File: src/rtl/uart_pkg.sv
// ============================================================================
// Module      : uart_pkg
// Description : Shared types and helpers for the uart_fifo_xcvr transceiver.
//               Optional parity support is selected with UART_PARITY_EN.
// Revision    : 1.0 - initial release
// ============================================================================
`default_nettype none

package uart_pkg;

    // Transmit state machine encoding
    typedef enum logic [2:0] {
        TX_IDLE   = 3'd0,
        TX_START  = 3'd1,
        TX_DATA   = 3'd2,
`ifdef UART_PARITY_EN
        TX_PARITY = 3'd3,
`endif
        TX_STOP   = 3'd4
    } tx_state_t;

    // Receive state machine encoding
    typedef enum logic [2:0] {
        RX_IDLE   = 3'd0,
        RX_START  = 3'd1,
        RX_DATA   = 3'd2,
`ifdef UART_PARITY_EN
        RX_PARITY = 3'd3,
`endif
        RX_STOP   = 3'd4
    } rx_state_t;

    // Bit-period counter width for a given clocks-per-bit value (CNT_W)
    function automatic int cnt_width(input int clks);
        return $clog2(clks);
    endfunction

    // Even-parity bit of up to 8 data bits (unused upper bits must be zero)
    function automatic logic parity_of(input logic [7:0] d);
        return ^d;
    endfunction

endpackage

`default_nettype wire

File: src/rtl/uart_sync_fifo.sv
// ============================================================================
// Module      : uart_sync_fifo
// Description : Small synchronous FIFO with show-ahead head output. Pointers
//               carry one extra wrap bit so full and empty are unambiguous.
//               A push while full is accepted if a pop happens in the same cycle.
// Revision    : 1.0 - initial release
// ============================================================================
`default_nettype none

module uart_sync_fifo #(
    parameter int WIDTH = 8,
    parameter int DEPTH = 4
) (
    input  logic             clk,
    input  logic             rst_n,
    input  logic             i_push,
    input  logic [WIDTH-1:0] i_data,
    input  logic             i_pop,
    output logic [WIDTH-1:0] o_head,
    output logic             o_full,
    output logic             o_empty
);

    localparam int AW = $clog2(DEPTH);

    logic [AW:0]      r_wr_ptr;
    logic [AW:0]      r_rd_ptr;
    logic [WIDTH-1:0] r_mem [DEPTH];

    logic w_empty;
    logic w_full;
    logic w_do_pop;
    logic w_do_push;

    assign w_empty   = (r_wr_ptr == r_rd_ptr);
    assign w_full    = (r_wr_ptr[AW] != r_rd_ptr[AW]) &&
                       (r_wr_ptr[AW-1:0] == r_rd_ptr[AW-1:0]);
    assign w_do_pop  = i_pop & ~w_empty;
    assign w_do_push = i_push & (~w_full | w_do_pop);

    assign o_empty = w_empty;
    assign o_full  = w_full;
    // Head reads as zero when empty so the consumer never sees stale data
    assign o_head  = w_empty ? '0 : r_mem[r_rd_ptr[AW-1:0]];

    // Pointer update and storage write
    always_ff @(posedge clk or negedge rst_n) begin
        if (!rst_n) begin
            r_wr_ptr <= '0;
            r_rd_ptr <= '0;
            for (int i = 0; i < DEPTH; i++) begin
                r_mem[i] <= '0;
            end
        end else begin
            if (w_do_push) begin
                r_mem[r_wr_ptr[AW-1:0]] <= i_data;
                r_wr_ptr                <= r_wr_ptr + 1'b1;
            end
            if (w_do_pop) begin
                r_rd_ptr <= r_rd_ptr + 1'b1;
            end
        end
    end

endmodule

`default_nettype wire

File: src/rtl/uart_fifo_xcvr.sv
// ============================================================================
// Module      : uart_fifo_xcvr
// Description : Full-duplex UART with configurable frame format and a small
//               valid/ready FIFO on each direction. Define UART_PARITY_EN to
//               add a parity bit (parity_odd selects odd/even).
// Revision    : 1.0 - initial release
// ============================================================================
`default_nettype none

module uart_fifo_xcvr
    import uart_pkg::*;
#(
    parameter int CLKS_PER_BIT = 434,
    parameter int DATA_BITS    = 8,
    parameter int STOP_BITS    = 1,
    parameter int FIFO_DEPTH   = 4
) (
    input  logic                 clk,
    input  logic                 rst_n,
`ifdef UART_PARITY_EN
    input  logic                 parity_odd,
`endif
    input  logic                 io_rxd,
    output logic                 io_txd,
    input  logic [DATA_BITS-1:0] tx_data,
    input  logic                 tx_valid,
    output logic                 tx_ready,
    output logic [DATA_BITS-1:0] rx_data,
    output logic                 rx_valid,
    input  logic                 rx_ready,
    output logic                 frame_err,
    output logic                 rx_overrun,
    output logic                 parity_err
);

    localparam int CNT_W = cnt_width(CLKS_PER_BIT);
    localparam int BIT_W = $clog2(DATA_BITS);

    // ------------------------------------------------------------------------
    // FIFOs
    // ------------------------------------------------------------------------
    logic                 w_tx_full;
    logic                 w_tx_empty;
    logic [DATA_BITS-1:0] w_tx_head;
    logic                 w_tx_load;

    logic                 w_rx_full;
    logic                 w_rx_empty;
    logic                 w_rx_push;

    logic [DATA_BITS-1:0] r_rx_shift;

    uart_sync_fifo #(
        .WIDTH (DATA_BITS),
        .DEPTH (FIFO_DEPTH)
    ) u_tx_fifo (
        .clk     (clk),
        .rst_n   (rst_n),
        .i_push  (tx_valid & ~w_tx_full),
        .i_data  (tx_data),
        .i_pop   (w_tx_load),
        .o_head  (w_tx_head),
        .o_full  (w_tx_full),
        .o_empty (w_tx_empty)
    );

    uart_sync_fifo #(
        .WIDTH (DATA_BITS),
        .DEPTH (FIFO_DEPTH)
    ) u_rx_fifo (
        .clk     (clk),
        .rst_n   (rst_n),
        .i_push  (w_rx_push),
        .i_data  (r_rx_shift),
        .i_pop   (rx_ready),
        .o_head  (rx_data),
        .o_full  (w_rx_full),
        .o_empty (w_rx_empty)
    );

    assign tx_ready = ~w_tx_full;
    assign rx_valid = ~w_rx_empty;

    // ------------------------------------------------------------------------
    // Transmitter
    // ------------------------------------------------------------------------
    tx_state_t            r_tx_state;
    logic [CNT_W-1:0]     r_tx_cnt;
    logic [BIT_W-1:0]     r_tx_bit;
    logic                 r_tx_stop;
    logic [DATA_BITS-1:0] r_tx_shift;
    logic                 r_txd;
`ifdef UART_PARITY_EN
    logic                 r_tx_par;
`endif

    logic w_tx_cnt_last;
    logic w_tx_stop_last;

    assign w_tx_cnt_last  = (r_tx_cnt == CNT_W'(CLKS_PER_BIT - 1));
    assign w_tx_stop_last = (r_tx_state == TX_STOP) && w_tx_cnt_last &&
                            ((STOP_BITS == 1) || r_tx_stop);
    // Load a new frame from idle, or straight out of the final stop bit
    assign w_tx_load      = ~w_tx_empty && ((r_tx_state == TX_IDLE) || w_tx_stop_last);
    assign io_txd         = r_txd;

    // TX frame sequencer; the load at the bottom overrides the case result
    always_ff @(posedge clk or negedge rst_n) begin
        if (!rst_n) begin
            r_tx_state <= TX_IDLE;
            r_tx_cnt   <= '0;
            r_tx_bit   <= '0;
            r_tx_stop  <= 1'b0;
            r_tx_shift <= '0;
            r_txd      <= 1'b1;
`ifdef UART_PARITY_EN
            r_tx_par   <= 1'b0;
`endif
        end else begin
            r_tx_cnt <= w_tx_cnt_last ? '0 : r_tx_cnt + 1'b1;
            case (r_tx_state)
                TX_IDLE: begin
                    r_tx_cnt <= '0;
                end
                TX_START: begin
                    if (w_tx_cnt_last) begin
                        r_tx_state <= TX_DATA;
                        r_tx_bit   <= '0;
                        r_txd      <= r_tx_shift[0];
                    end
                end
                TX_DATA: begin
                    if (w_tx_cnt_last) begin
                        if (r_tx_bit == BIT_W'(DATA_BITS - 1)) begin
`ifdef UART_PARITY_EN
                            r_tx_state <= TX_PARITY;
                            r_txd      <= r_tx_par;
`else
                            r_tx_state <= TX_STOP;
                            r_tx_stop  <= 1'b0;
                            r_txd      <= 1'b1;
`endif
                        end else begin
                            r_tx_bit   <= r_tx_bit + 1'b1;
                            r_tx_shift <= r_tx_shift >> 1;
                            r_txd      <= r_tx_shift[1];
                        end
                    end
                end
`ifdef UART_PARITY_EN
                TX_PARITY: begin
                    if (w_tx_cnt_last) begin
                        r_tx_state <= TX_STOP;
                        r_tx_stop  <= 1'b0;
                        r_txd      <= 1'b1;
                    end
                end
`endif
                TX_STOP: begin
                    if (w_tx_stop_last) begin
                        r_tx_state <= TX_IDLE;
                    end else if (w_tx_cnt_last) begin
                        r_tx_stop <= 1'b1;
                    end
                end
                default: begin
                    r_tx_state <= TX_IDLE;
                    r_txd      <= 1'b1;
                end
            endcase
            if (w_tx_load) begin
                r_tx_state <= TX_START;
                r_tx_cnt   <= '0;
                r_tx_shift <= w_tx_head;
                r_txd      <= 1'b0;
`ifdef UART_PARITY_EN
                r_tx_par   <= parity_of(8'(w_tx_head)) ^ parity_odd;
`endif
            end
        end
    end

    // ------------------------------------------------------------------------
    // Receiver
    // ------------------------------------------------------------------------
    logic r_sync1;
    logic r_sync2;
    logic r_sync3;

    // Two-flop synchroniser plus one delayed copy for edge detection
    always_ff @(posedge clk or negedge rst_n) begin
        if (!rst_n) begin
            r_sync1 <= 1'b1;
            r_sync2 <= 1'b1;
            r_sync3 <= 1'b1;
        end else begin
            r_sync1 <= io_rxd;
            r_sync2 <= r_sync1;
            r_sync3 <= r_sync2;
        end
    end

    rx_state_t        r_rx_state;
    logic [CNT_W-1:0] r_rx_cnt;
    logic [BIT_W-1:0] r_rx_bit;
`ifdef UART_PARITY_EN
    logic             r_rx_par_bit;
    logic             r_rx_odd;
`endif

    logic w_rx_cnt_last;
    logic w_rx_half;
    logic w_rx_stop_eval;
    logic w_rx_par_ok;

    assign w_rx_cnt_last  = (r_rx_cnt == CNT_W'(CLKS_PER_BIT - 1));
    assign w_rx_half      = (r_rx_cnt == CNT_W'(CLKS_PER_BIT / 2 - 1));
    assign w_rx_stop_eval = (r_rx_state == RX_STOP) && w_rx_cnt_last;
`ifdef UART_PARITY_EN
    assign w_rx_par_ok    = (r_rx_par_bit == (parity_of(8'(r_rx_shift)) ^ r_rx_odd));
`else
    assign w_rx_par_ok    = 1'b1;
`endif
    assign w_rx_push      = w_rx_stop_eval && r_sync2 && w_rx_par_ok;

    // RX frame sequencer: samples each bit at its mid-point
    always_ff @(posedge clk or negedge rst_n) begin
        if (!rst_n) begin
            r_rx_state   <= RX_IDLE;
            r_rx_cnt     <= '0;
            r_rx_bit     <= '0;
            r_rx_shift   <= '0;
`ifdef UART_PARITY_EN
            r_rx_par_bit <= 1'b0;
            r_rx_odd     <= 1'b0;
`endif
        end else begin
            r_rx_cnt <= w_rx_cnt_last ? '0 : r_rx_cnt + 1'b1;
            case (r_rx_state)
                RX_IDLE: begin
                    r_rx_cnt <= '0;
                    if (r_sync3 && !r_sync2) begin
                        r_rx_state <= RX_START;
`ifdef UART_PARITY_EN
                        r_rx_odd   <= parity_odd;
`endif
                    end
                end
                RX_START: begin
                    if (w_rx_half) begin
                        r_rx_cnt <= '0;
                        r_rx_bit <= '0;
                        // A high line at mid-start is a glitch: drop silently
                        r_rx_state <= r_sync2 ? RX_IDLE : RX_DATA;
                    end
                end
                RX_DATA: begin
                    if (w_rx_cnt_last) begin
                        r_rx_shift <= {r_sync2, r_rx_shift[DATA_BITS-1:1]};
                        if (r_rx_bit == BIT_W'(DATA_BITS - 1)) begin
`ifdef UART_PARITY_EN
                            r_rx_state <= RX_PARITY;
`else
                            r_rx_state <= RX_STOP;
`endif
                        end else begin
                            r_rx_bit <= r_rx_bit + 1'b1;
                        end
                    end
                end
`ifdef UART_PARITY_EN
                RX_PARITY: begin
                    if (w_rx_cnt_last) begin
                        r_rx_par_bit <= r_sync2;
                        r_rx_state   <= RX_STOP;
                    end
                end
`endif
                RX_STOP: begin
                    if (w_rx_cnt_last) begin
                        r_rx_state <= RX_IDLE;
                    end
                end
                default: begin
                    r_rx_state <= RX_IDLE;
                end
            endcase
        end
    end

    logic r_frame_err;
    logic r_overrun;
    logic r_par_err;

    // Error pulses; a bad stop bit masks a parity error in the same frame
    always_ff @(posedge clk or negedge rst_n) begin
        if (!rst_n) begin
            r_frame_err <= 1'b0;
            r_overrun   <= 1'b0;
            r_par_err   <= 1'b0;
        end else begin
            r_frame_err <= w_rx_stop_eval && !r_sync2;
            r_par_err   <= w_rx_stop_eval && r_sync2 && !w_rx_par_ok;
            r_overrun   <= w_rx_push && w_rx_full && !(rx_ready && !w_rx_empty);
        end
    end

    assign frame_err  = r_frame_err;
    assign rx_overrun = r_overrun;
`ifdef UART_PARITY_EN
    assign parity_err = r_par_err;
`else
    assign parity_err = 1'b0;
`endif

endmodule

`default_nettype wire
File: config.mk
export PLATFORM = asap7
export DESIGN_NAME = uart_fifo_xcvr
export DESIGN_NICKNAME = d
export VERILOG_FILES = /design/src/rtl/uart_pkg.sv /design/src/rtl/uart_sync_fifo.sv /design/src/rtl/uart_fifo_xcvr.sv
export SDC_FILE = /design/constraint.sdc
export NUM_CORES = 1
export LEC_CHECK = 0
export BUFFER_PORTS_ARGS = -buffer_cell BUFx2_ASAP7_75t_R
export CAP_MARGIN = 20
export CORE_AREA = 2 2 17.6 14.7
export CORNER = BC
export CTS_CLUSTER_DIAMETER = 8
export DETAILED_ROUTE_END_ITERATION = 6
export DIE_AREA = 0 0 19.6 16.7
export GPL_TIMING_DRIVEN = 0
export PLACE_DENSITY_LB_ADDON = 0.1
export SLEW_MARGIN = 20
export SYNTH_ARGS = -nofsm -noshare
export SYNTH_HDL_FRONTEND = slang
export SYNTH_HIERARCHICAL = 1
export SYNTH_MINIMUM_KEEP_SIZE = 0
export SYNTH_SLANG_ARGS = --single-unit
File: constraint.sdc
# times in ps, capacitances in fF
create_clock -name clk -period 282 [get_ports clk]
set_input_delay 84.6 -clock clk [delete_from_list [all_inputs] [get_ports clk]]
set_output_delay 84.6 -clock clk [all_outputs]
set_load 3 [all_outputs]
==> flow_summary.toml, run 1 <==
[timing]
relSlewSlack = 0.686
fmax_mhz = 3320
rsz0062_at_grt = "yes"
fin_tns_setup_ps = -166
post-route-min-period_ps = 301
hold_ws_ps = 18.3
final-hold-violation-count = 0
min_period_over_period = 1.07
clock-skew-final_ps = 6.36
setup_viol = 9
tightest_slew_ps = 101
final_max_slew_viol_count = 0
fin_ws_ps = -19.2

[finish]
seqCellArea_um2 = 48.5
multi_input_area_um2 = 45.5
drive_gt1_frac = 0.297
antenna_cells = 0
final_util = 0.636
synthToLayoutAreaGrowth_pct = 18.5
fillerInstances = 1006
final_net_count = 950

[route]
wl_m2_um = 832
via_per_inst = 7.05
drt_wl_total_mm = 1.96
dr_wl_m4_um = 182
first_pass_iters = 4
routedWlPerCell_um = 1.88
ant_nets = 0
routed.top_layer = "M5"
m3WireLength_um = 928
drc = 0
dr.first_iter.drc_count = 262
vias = 7342

[placed_design]
dp.final_hpwl_mm = 1.41
io_buffers = 25
gp_congestion = 0.575

[synthesis]
ys_seq_elements = 128
ys_seq_area_frac = 0.470
synthCells = 741
yosysWarnings = 34
synth_area_um2 = 103
yosysMostFrequentCell = "DFFASRHQNx1"
ys_types = 40
yosysTopAreaCell = "DFFASRHQNx1"
synth_top_area_share = 0.470
syn_avg_cell_area_um2 = 0.139
synth_flop_cell = "DFFASRHQNx1"
synthArstFlopShare = 1.00
synthTopCellsByCount = "DFFASRHQNx1 (128), INVx1 (119), AND3x1 (84)"
yosys-top-cells-area = "DFFASRHQNx1 (47%), AND3x1 (7.1%), NAND2x1 (5.1%)"

[setup_path]
start_kind = "flip-flop"
cp_max_fo = 10
critPathKind = "reg2out"
crit_required_ps = 197
cp_data_arrival_time_ps = 217
endpoint_kind = "output port"
rr_worst_depth = 14

[floorplan]
fp-row-count = 46
io_pins = 27
die_w_um = 19.6
core_um2 = 192
die_area_um2 = 327
start_util = 0.537
die_height_um = 16.7

[run_status]
violations = "setup timing"
status = "complete, but fails checks"

[pwr]
netSwitchingFraction = 0.359
power_frac_seq = 0.286
combinationalPowerShare = 0.445
powerDensity_nw_per_um2 = 21600
max-vdd-ir-drop_mv = 8.14
intPower_w = 0.00170
p_clk_frac = 0.270
power.static_leakage_nw = 68.2
power_switching_w = 0.000952

[global_route]
grt_max_degree = 54
track_usage = 0.0727
grt_pass1_wl_mm = 3.19
grt_pass1_vias = 6401
grt_overflow = 0

[cts]
cts_buffer_depth = 2
cts-buffers-inserted = 17
clkLatencyLatePin_ps = 64
clk_pin_slew_worst_paths_ps = 13
root_buffer = "BUFx4"
clkSinkCount = 128
cts_tree = "built"
htreeDepth = 4

[worst_hold_path]
min_path_type = "in2reg"
whs_path_depth = 1

[flow_run]
cap_violations = 0
==> power groups by stage <==
stage | clock network (W) | registers (W) | logic, W
3_3_place_gp | 0 | 0.000774 | 0.00102
4_1_cts | 0.000720 | 0.000757 | 0.00113
3_5_place_dp | 0 | 0.000774 | 0.00104
2_1_floorplan | 0 | 0.000761 | 0.000892
6_report | 0.000714 | 0.000757 | 0.00118
5_1_grt | 0.000743 | 0.000764 | 0.00123
==> critical path, cell delays in order, from the launching register on <==
cell and delay [ps]:
DFFASRHQNx1 43, BUFx6f 18, XOR2x1 19, OR3x1 25, BUFx6f 18, OA21x2 15
BUFx6f 13
==> cells by family after synthesis <==
logic type,Yosys count,synth area share
other,4,0.00169
and+or+nand+nor,245,0.217
buffers and inverters,163,0.0911
DFF,128,0.470
AOI/OAI and AO/OA,175,0.180
xor gates and xnor gates,26,0.0407
==> cells in the final DEF, fill, tap and decap left out, types with 8 or more instances in the layout <==
cell type / Yosys / layout
NOR2x1: 10 / 10
BUFx3: 4 / 31
OR3x1: 31 / 31
OAI21x1: 8 / 8
BUFx10: 0 / 16
AO21x2: 8 / 8
NAND2x1: 60 / 56
OA21x2: 48 / 48
XNOR2x2: 17 / 17
AND3x1: 84 / 83
INVx1: 119 / 113
AO21x1: 57 / 57
AND2x2: 12 / 11
OA211x2: 38 / 38
TIEHIx1: 3 / 128
BUFx6f: 9 / 22
DFFASRHQNx1: 128 / 128
AND4x1: 21 / 21
BUFx2: 28 / 37
==> per-stage QoR <==
step / setup WS (ps) / power [W] / instances / area [um2]
3_3_place_gp: -33.2 / 0.00179 / 983 / 114
5_1_grt: -27.3 / 0.00274 / 1042 / 122
3_5_place_dp: -25.3 / 0.00181 / 985 / 114
6_report: -19.2 / 0.00265 / 1042 / 122
4_1_cts: -22.2 / 0.00261 / 1034 / 121
2_1_floorplan: -1.05 / 0.00165 / 866 / 109
==> worst paths after layout <==
| check | startpoint | end | slack (ps) |
|---|---|---|---|
| min in group asynchronous | rst_n | r_tx_cnt[4] | 30 |
| hold reg to reg | r_sync1 | r_sync2 | 31 |
| max in group asynchronous | rst_n | r_sync2 | 153 |
| hold / removal | io_rxd | r_sync1 | 18 |
| setup reg to reg | u_tx_fifo/r_rd_ptr[1] | u_tx_fifo/r_mem[29] | 8 |
| setup / recovery | u_rx_fifo/r_rd_ptr[1] | rx_data[2] | -19 |
==> metal layers <==
| metal | track usage | up-vias |
|---|---|---|
| M1 | - | 2755 |
| M2 | 0.190 | 4145 |
| M3 | 0.131 | 421 |
| M4 | 0.0226 | 21 |
| M5 | 0.0122 | 0 |
| M6 | 0 | 0 |
| M7 | 0 | - |
==> flip-flops by register name, indices dropped and copies added, names as in the netlist, 8 cells and up <==
signal           flops
u_rx_fifo/r_mem     32
u_tx_fifo/r_mem     32
r_rx_cnt             9
r_tx_cnt             9
r_rx_shift           8
r_tx_shift           8
==> layout make-up <==
type,instances,share of cell area
sequential,128,0.396
multi-input combinational,446,0.372
tie,129,0.0461
timing repair buffer,53,0.0444
inverter,119,0.0435
buffer,43,0.0361
clock buffer,18,0.0294
tap,92,0.0219
clock inverter,14,0.0106
==> repair_timing <==
item,CTS,global route
gates resized for setup,20,11
hold buffers,0,0
pin swaps,5,5
gates cloned,1,0
setup buffers,17,8
setup endpoints to repair,45,48
Note: power is estimated with default switching activity, not from simulation.
==> run 2, diff against run 1 <==
--- a/config.mk
+++ b/config.mk
@@ -7,11 +7,13 @@
 export LEC_CHECK = 0
 export BUFFER_PORTS_ARGS = -buffer_cell BUFx2_ASAP7_75t_R
 export CAP_MARGIN = 20
-export CORE_AREA = 2 2 17.6 14.7
+export CELL_PAD_IN_SITES_DETAIL_PLACEMENT = 0
+export CELL_PAD_IN_SITES_GLOBAL_PLACEMENT = 2
+export CORE_AREA = 1 1 19.3 15.9
 export CORNER = BC
 export CTS_CLUSTER_DIAMETER = 8
 export DETAILED_ROUTE_END_ITERATION = 6
-export DIE_AREA = 0 0 19.6 16.7
+export DIE_AREA = 0 0 20.3 16.9
 export GPL_TIMING_DRIVEN = 0
 export PLACE_DENSITY_LB_ADDON = 0.1
 export SLEW_MARGIN = 20
==> flow_summary.toml, run 2 (synthesized netlist as in run 1, its figures left out) <==
[run_status]
status = "complete, but fails checks"
violations = "setup timing"

[pwr]
powerDensity_nw_per_um2 = 21800
max-vdd-ir-drop_mv = 4.75
power.static_leakage_nw = 69.7

[route]
wl_m2_um = 954
ant_nets = 0
vias = 7318
dr_wl_m4_um = 142
routedWlPerCell_um = 2.01
drt_wl_total_mm = 2.14
drc = 0
m3WireLength_mm = 1.01
routed.top_layer = "M5"
first_pass_iters = 4
via_per_inst = 6.90
dr.first_iter.drc_count = 182

[cts]
htreeDepth = 4
cts_tree = "built"
clk_pin_slew_worst_paths_ps = 11
clkLatencyLatePin_ps = 63
root_buffer = "BUFx4"
cts_buffer_depth = 2
cts-buffers-inserted = 17
clkSinkCount = 128

[placed_design]
dp.final_hpwl_mm = 1.48
post-place-ws_ps = -29.2
gp_congestion = 0.561
place_inst = 1001
placed_cell_area_um2 = 115
io_buffers = 25

[setup_path]
cp_data_arrival_time_ps = 216
critPathKind = "reg2out"
endpoint_kind = "output port"
start_kind = "flip-flop"
cp_max_fo = 10
crit_required_ps = 197

[timing]
tightest_slew_ps = 102
setup_viol = 9
rsz0062_at_grt = "yes"
min_period_over_period = 1.07
relSlewSlack = 0.683
final_max_slew_viol_count = 0
post-route-min-period_ps = 301
hold_ws_ps = 21.8
fmax_mhz = 3330
fin_ws_ps = -18.6
clock-skew-final_ps = 4.86
final-hold-violation-count = 0

[finish]
final_net_count = 953
drive_gt1_frac = 0.296
reg_top3 = "u_rx_fifo/r_mem: 32 flops, u_tx_fifo/r_mem: 32 flops"
final_util = 0.465
antenna_cells = 0
final_cell_mix = "DFFASRHQNx1 (128), TIEHIx1 (128), INVx1 (114)"
layout.cells.non_filler = 1061
synthToLayoutAreaGrowth_pct = 19.8
fillerInstances = 1410
finish.instance_area_um2 = 124

[global_route]
grt_max_degree = 48
grt_overflow = 0
track_usage = 0.0775
grt_pass1_wl_mm = 3.41
grt_pass1_vias = 6653

[worst_hold_path]
min_path_type = "in2reg"

[floorplan]
fp-row-count = 54
die_w_um = 20.3
die_height_um = 16.9
core_um2 = 266
start_util = 0.388
die_area_um2 = 343
io_pins = 27

[flow_run]
cap_violations = 0
==> run 2: layer usage <==
metal | global-route usage | vias to the layer above
M7 | 0 | -
M6 | 0 | 0
M5 | 0.0165 | 0
M4 | 0.0201 | 25
M3 | 0.146 | 339
M2 | 0.198 | 4192
M1 | - | 2762
==> run 2: final cells by class <==
class | instances | area (um2) | area share
inverter | 119 | 5.35 | 0.0432
buffer | 44 | 4.87 | 0.0394
clock inverter | 11 | 0.933 | 0.00754
tie | 129 | 5.64 | 0.0456
timing repair buffer | 54 | 5.51 | 0.0445
multi-input combinational | 447 | 45.6 | 0.368
sequential | 128 | 48.5 | 0.392
clock buffer | 21 | 4.18 | 0.0338
tap | 108 | 3.15 | 0.0255
==> run 2: critical path: stages (launching register included) <==
cell,delay [ps]
DFFASRHQNx1,42
BUFx6f,18
XOR2x1,19
OR3x1,25
BUFx6f,18
OA21x2,14
BUFx2,16
==> run 2: worst paths after layout <==
kind	startpoint	end	slack, ps	cells past startpoint
worst max-delay path	u_rx_fifo/r_rd_ptr[1]	rx_data[1]	-19	6
min in group asynchronous	rst_n	u_tx_fifo/r_mem[22]	29	1
max in group asynchronous	rst_n	u_rx_fifo/r_mem[26]	157	3
worst max register to register	u_tx_fifo/r_rd_ptr[0]	u_tx_fifo/r_wr_ptr[1]	0.9	13
worst min-delay path	io_rxd	r_sync1	22	1
worst min register to register	r_sync1	r_sync2	33	1
==> run 2: stage by stage <==
step / setup TNS, ps / total power, W
after CTS: -190 / 0.00264
final: -148 / 0.00270
after global placement: -793 / 0.00181
after floorplan: -1.95 / 0.00165
after detailed placement: -728 / 0.00182
after global routing: -286 / 0.00279
==> run 2: repair_timing <==
item                       CTS  global route
gates cloned                 1             3
setup buffers               14            10
setup endpoints to repair   47            43
resized for setup           21            19
hold endpoints to repair     0             0
pin swaps                    3            23
hold buffers                 0             0
==> run 2: power by group <==
part / total, W / internal (W) / switching, W / leakage, nW
registers: 0.000758 / 0.000670 / 0.0000879 / 13.7
logic: 0.00120 / 0.000642 / 0.000556 / 51.4
clock network: 0.000742 / 0.000436 / 0.000306 / 4.65
total: 0.00270 / 0.00175 / 0.000950 / 69.7
==> run 3, diff against run 2 <==
--- a/config.mk
+++ b/config.mk
@@ -5,15 +5,15 @@
 export SDC_FILE = /design/constraint.sdc
 export NUM_CORES = 1
 export LEC_CHECK = 0
-export BUFFER_PORTS_ARGS = -buffer_cell BUFx2_ASAP7_75t_R
 export CAP_MARGIN = 20
 export CELL_PAD_IN_SITES_DETAIL_PLACEMENT = 0
 export CELL_PAD_IN_SITES_GLOBAL_PLACEMENT = 2
-export CORE_AREA = 1 1 19.3 15.9
+export CORE_AREA = 1 1 19.1 15.7
 export CORNER = BC
 export CTS_CLUSTER_DIAMETER = 8
 export DETAILED_ROUTE_END_ITERATION = 6
-export DIE_AREA = 0 0 20.3 16.9
+export DIE_AREA = 0 0 20.1 16.7
+export DONT_BUFFER_PORTS = 1
 export GPL_TIMING_DRIVEN = 0
 export PLACE_DENSITY_LB_ADDON = 0.1
 export SLEW_MARGIN = 20
==> flow_summary.toml, run 3 (synthesized netlist as in run 1, its figures left out) <==
[timing]
tightest_slew_ps = 159
setup_viol = 9
clock-skew-final_ps = 4.70
final-hold-violation-count = 0
rsz0062_at_grt = "yes"
min_period_over_period = 1.03
relSlewSlack = 0.504
final_max_slew_viol_count = 0
post-route-min-period_ps = 291
fin_ws_ps = -8.80
fmax_mhz = 3440

[route]
dr.first_iter.drc_count = 158
wl_m2_um = 939
drt_wl_total_mm = 2.11
via_per_inst = 6.94
ant_nets = 0
first_pass_iters = 4
vias = 7150
drc = 0
dr_wl_m4_um = 160
routedWlPerCell_um = 2.05
m3WireLength_um = 982

[floorplan]
fp-row-count = 54
die_height_um = 16.7
die_w_um = 20.1
core_um2 = 263
io_pins = 27
die_area_um2 = 336
start_util = 0.393

[finish]
synthToLayoutAreaGrowth_pct = 16.7
antenna_cells = 0
reg_top3 = "u_rx_fifo/r_mem: 32 flops, u_tx_fifo/r_mem: 32 flops"
final_net_count = 923
final_util = 0.458
drive_gt1_frac = 0.275
finish.instance_area_um2 = 120
final_cell_mix = "DFFASRHQNx1 (128), TIEHIx1 (128), INVx1 (112)"

[global_route]
track_usage = 0.0773
grt_max_degree = 129
grt_overflow = 0
grt_pass1_wl_mm = 3.34
grt_pass1_vias = 6431

[setup_path]
critPathKind = "reg2out"
endpoint_kind = "output port"
crit_required_ps = 197
start_kind = "flip-flop"
cp_data_arrival_time_ps = 206
cp_max_fo = 10

[cts]
htreeDepth = 4
holdBufCountCts = 0
root_buffer = "BUFx4"
cts_tree = "built"
cts_buffer_depth = 2
clk_pin_slew_worst_paths_ps = 11
cts-buffers-inserted = 17
clkLatencyLatePin_ps = 63
clkSinkCount = 128

[placed_design]
placed_cell_area_um2 = 112
gp_congestion = 0.565
io_buffers = 0
dp.final_hpwl_mm = 1.43
post-place-ws_ps = -26.3

[worst_hold_path]
min_path_type = "in2async"

[pwr]
max-vdd-ir-drop_mv = 4.92
powerDensity_nw_per_um2 = 21700
power.static_leakage_nw = 66.5

[flow_run]
cap_violations = 0

[run_status]
violations = "setup timing"
status = "complete, but fails checks"
-- run 3: cell types whose count changed in the layout (fill, tap and decap cells not counted), sizes merged --
cell,change
INV,-4
BUF,-26
-- run 3: worst max-delay path: stages (launching register included) --
cell	delay, ps
DFFASRHQNx1	43
BUFx6f	18
XOR2x1	19
OR3x1	25
BUFx6f	19
OA21x2	18
-- run 3: what timing repair did --
item | 4_1_cts | 5_1_grt
pin swaps | 3 | 42
gates resized for setup | 13 | 11
setup buffers | 13 | 9
endpoints found under the setup margin | 45 | 37
gates cloned | 1 | 3
-- run 3: cell type report --
type	count	area (um2)
Clock buffer	25	4.69
Sequential cell	128	48.5
Tap cell	108	3.15
Buffer	43	4.69
Multi-Input combinational cell	447	45.6
Tie cell	129	5.64
Timing Repair Buffer	25	2.30
Inverter	119	5.37
Fill cell	1381	142
Clock inverter	7	0.554
-- run 3: path summary, 6_finish.rpt --
path | startpoint | endpoint | slack [ps] | cells after the start
min in group clk | io_rxd | r_sync1 | 9 | 0
max in group asynchronous | rst_n | r_sync2 | 198 | 0
worst max register to register | u_tx_fifo/r_wr_ptr[1] | u_tx_fifo/r_mem[25] | 3 | 14
worst min register to register | r_sync1 | r_sync2 | 33 | 1
worst min-delay path | rst_n | u_rx_fifo/r_mem[12] | 5 | 0
worst max-delay path | u_rx_fifo/r_rd_ptr[1] | rx_data[2] | -9 | 5
-- run 3: power breakdown --
| group | switching [W] | internal [W] |
|---|---|---|
| Combinational | 0.000524 | 0.000574 |
| Clock | 0.000291 | 0.000471 |
| Sequential | 0.0000874 | 0.000671 |
| Total | 0.000902 | 0.00172 |
-- run 3: per-stage QoR --
| stage | std cells | total power [W] | setup TNS (ps) | hold slack [ps] |
|---|---|---|---|---|
| after CTS | 1020 | 0.00258 | -88.7 | 3.08 |
| after global placement | 974 | 0.00175 | -658 | 33.1 |
| after floorplan | 866 | 0.00165 | -1.95 | 30.8 |
| after detailed placement | 974 | 0.00176 | -680 | 33.1 |
| final | 1031 | 0.00262 | -70.3 | 5.03 |
| after global routing | 1031 | 0.00271 | -218 | 1.44 |
-- run 3: metal layers --
layer | vias to the layer above | global-route usage | part of all wire
M1 | 2701 | - | -
M2 | 4079 | 0.198 | 0.44
M3 | 346 | 0.144 | 0.46
M4 | 24 | 0.0217 | 0.076
M5 | 0 | 0.0170 | 0.015
M6 | 0 | 0 | 0
M7 | - | 0 | 0
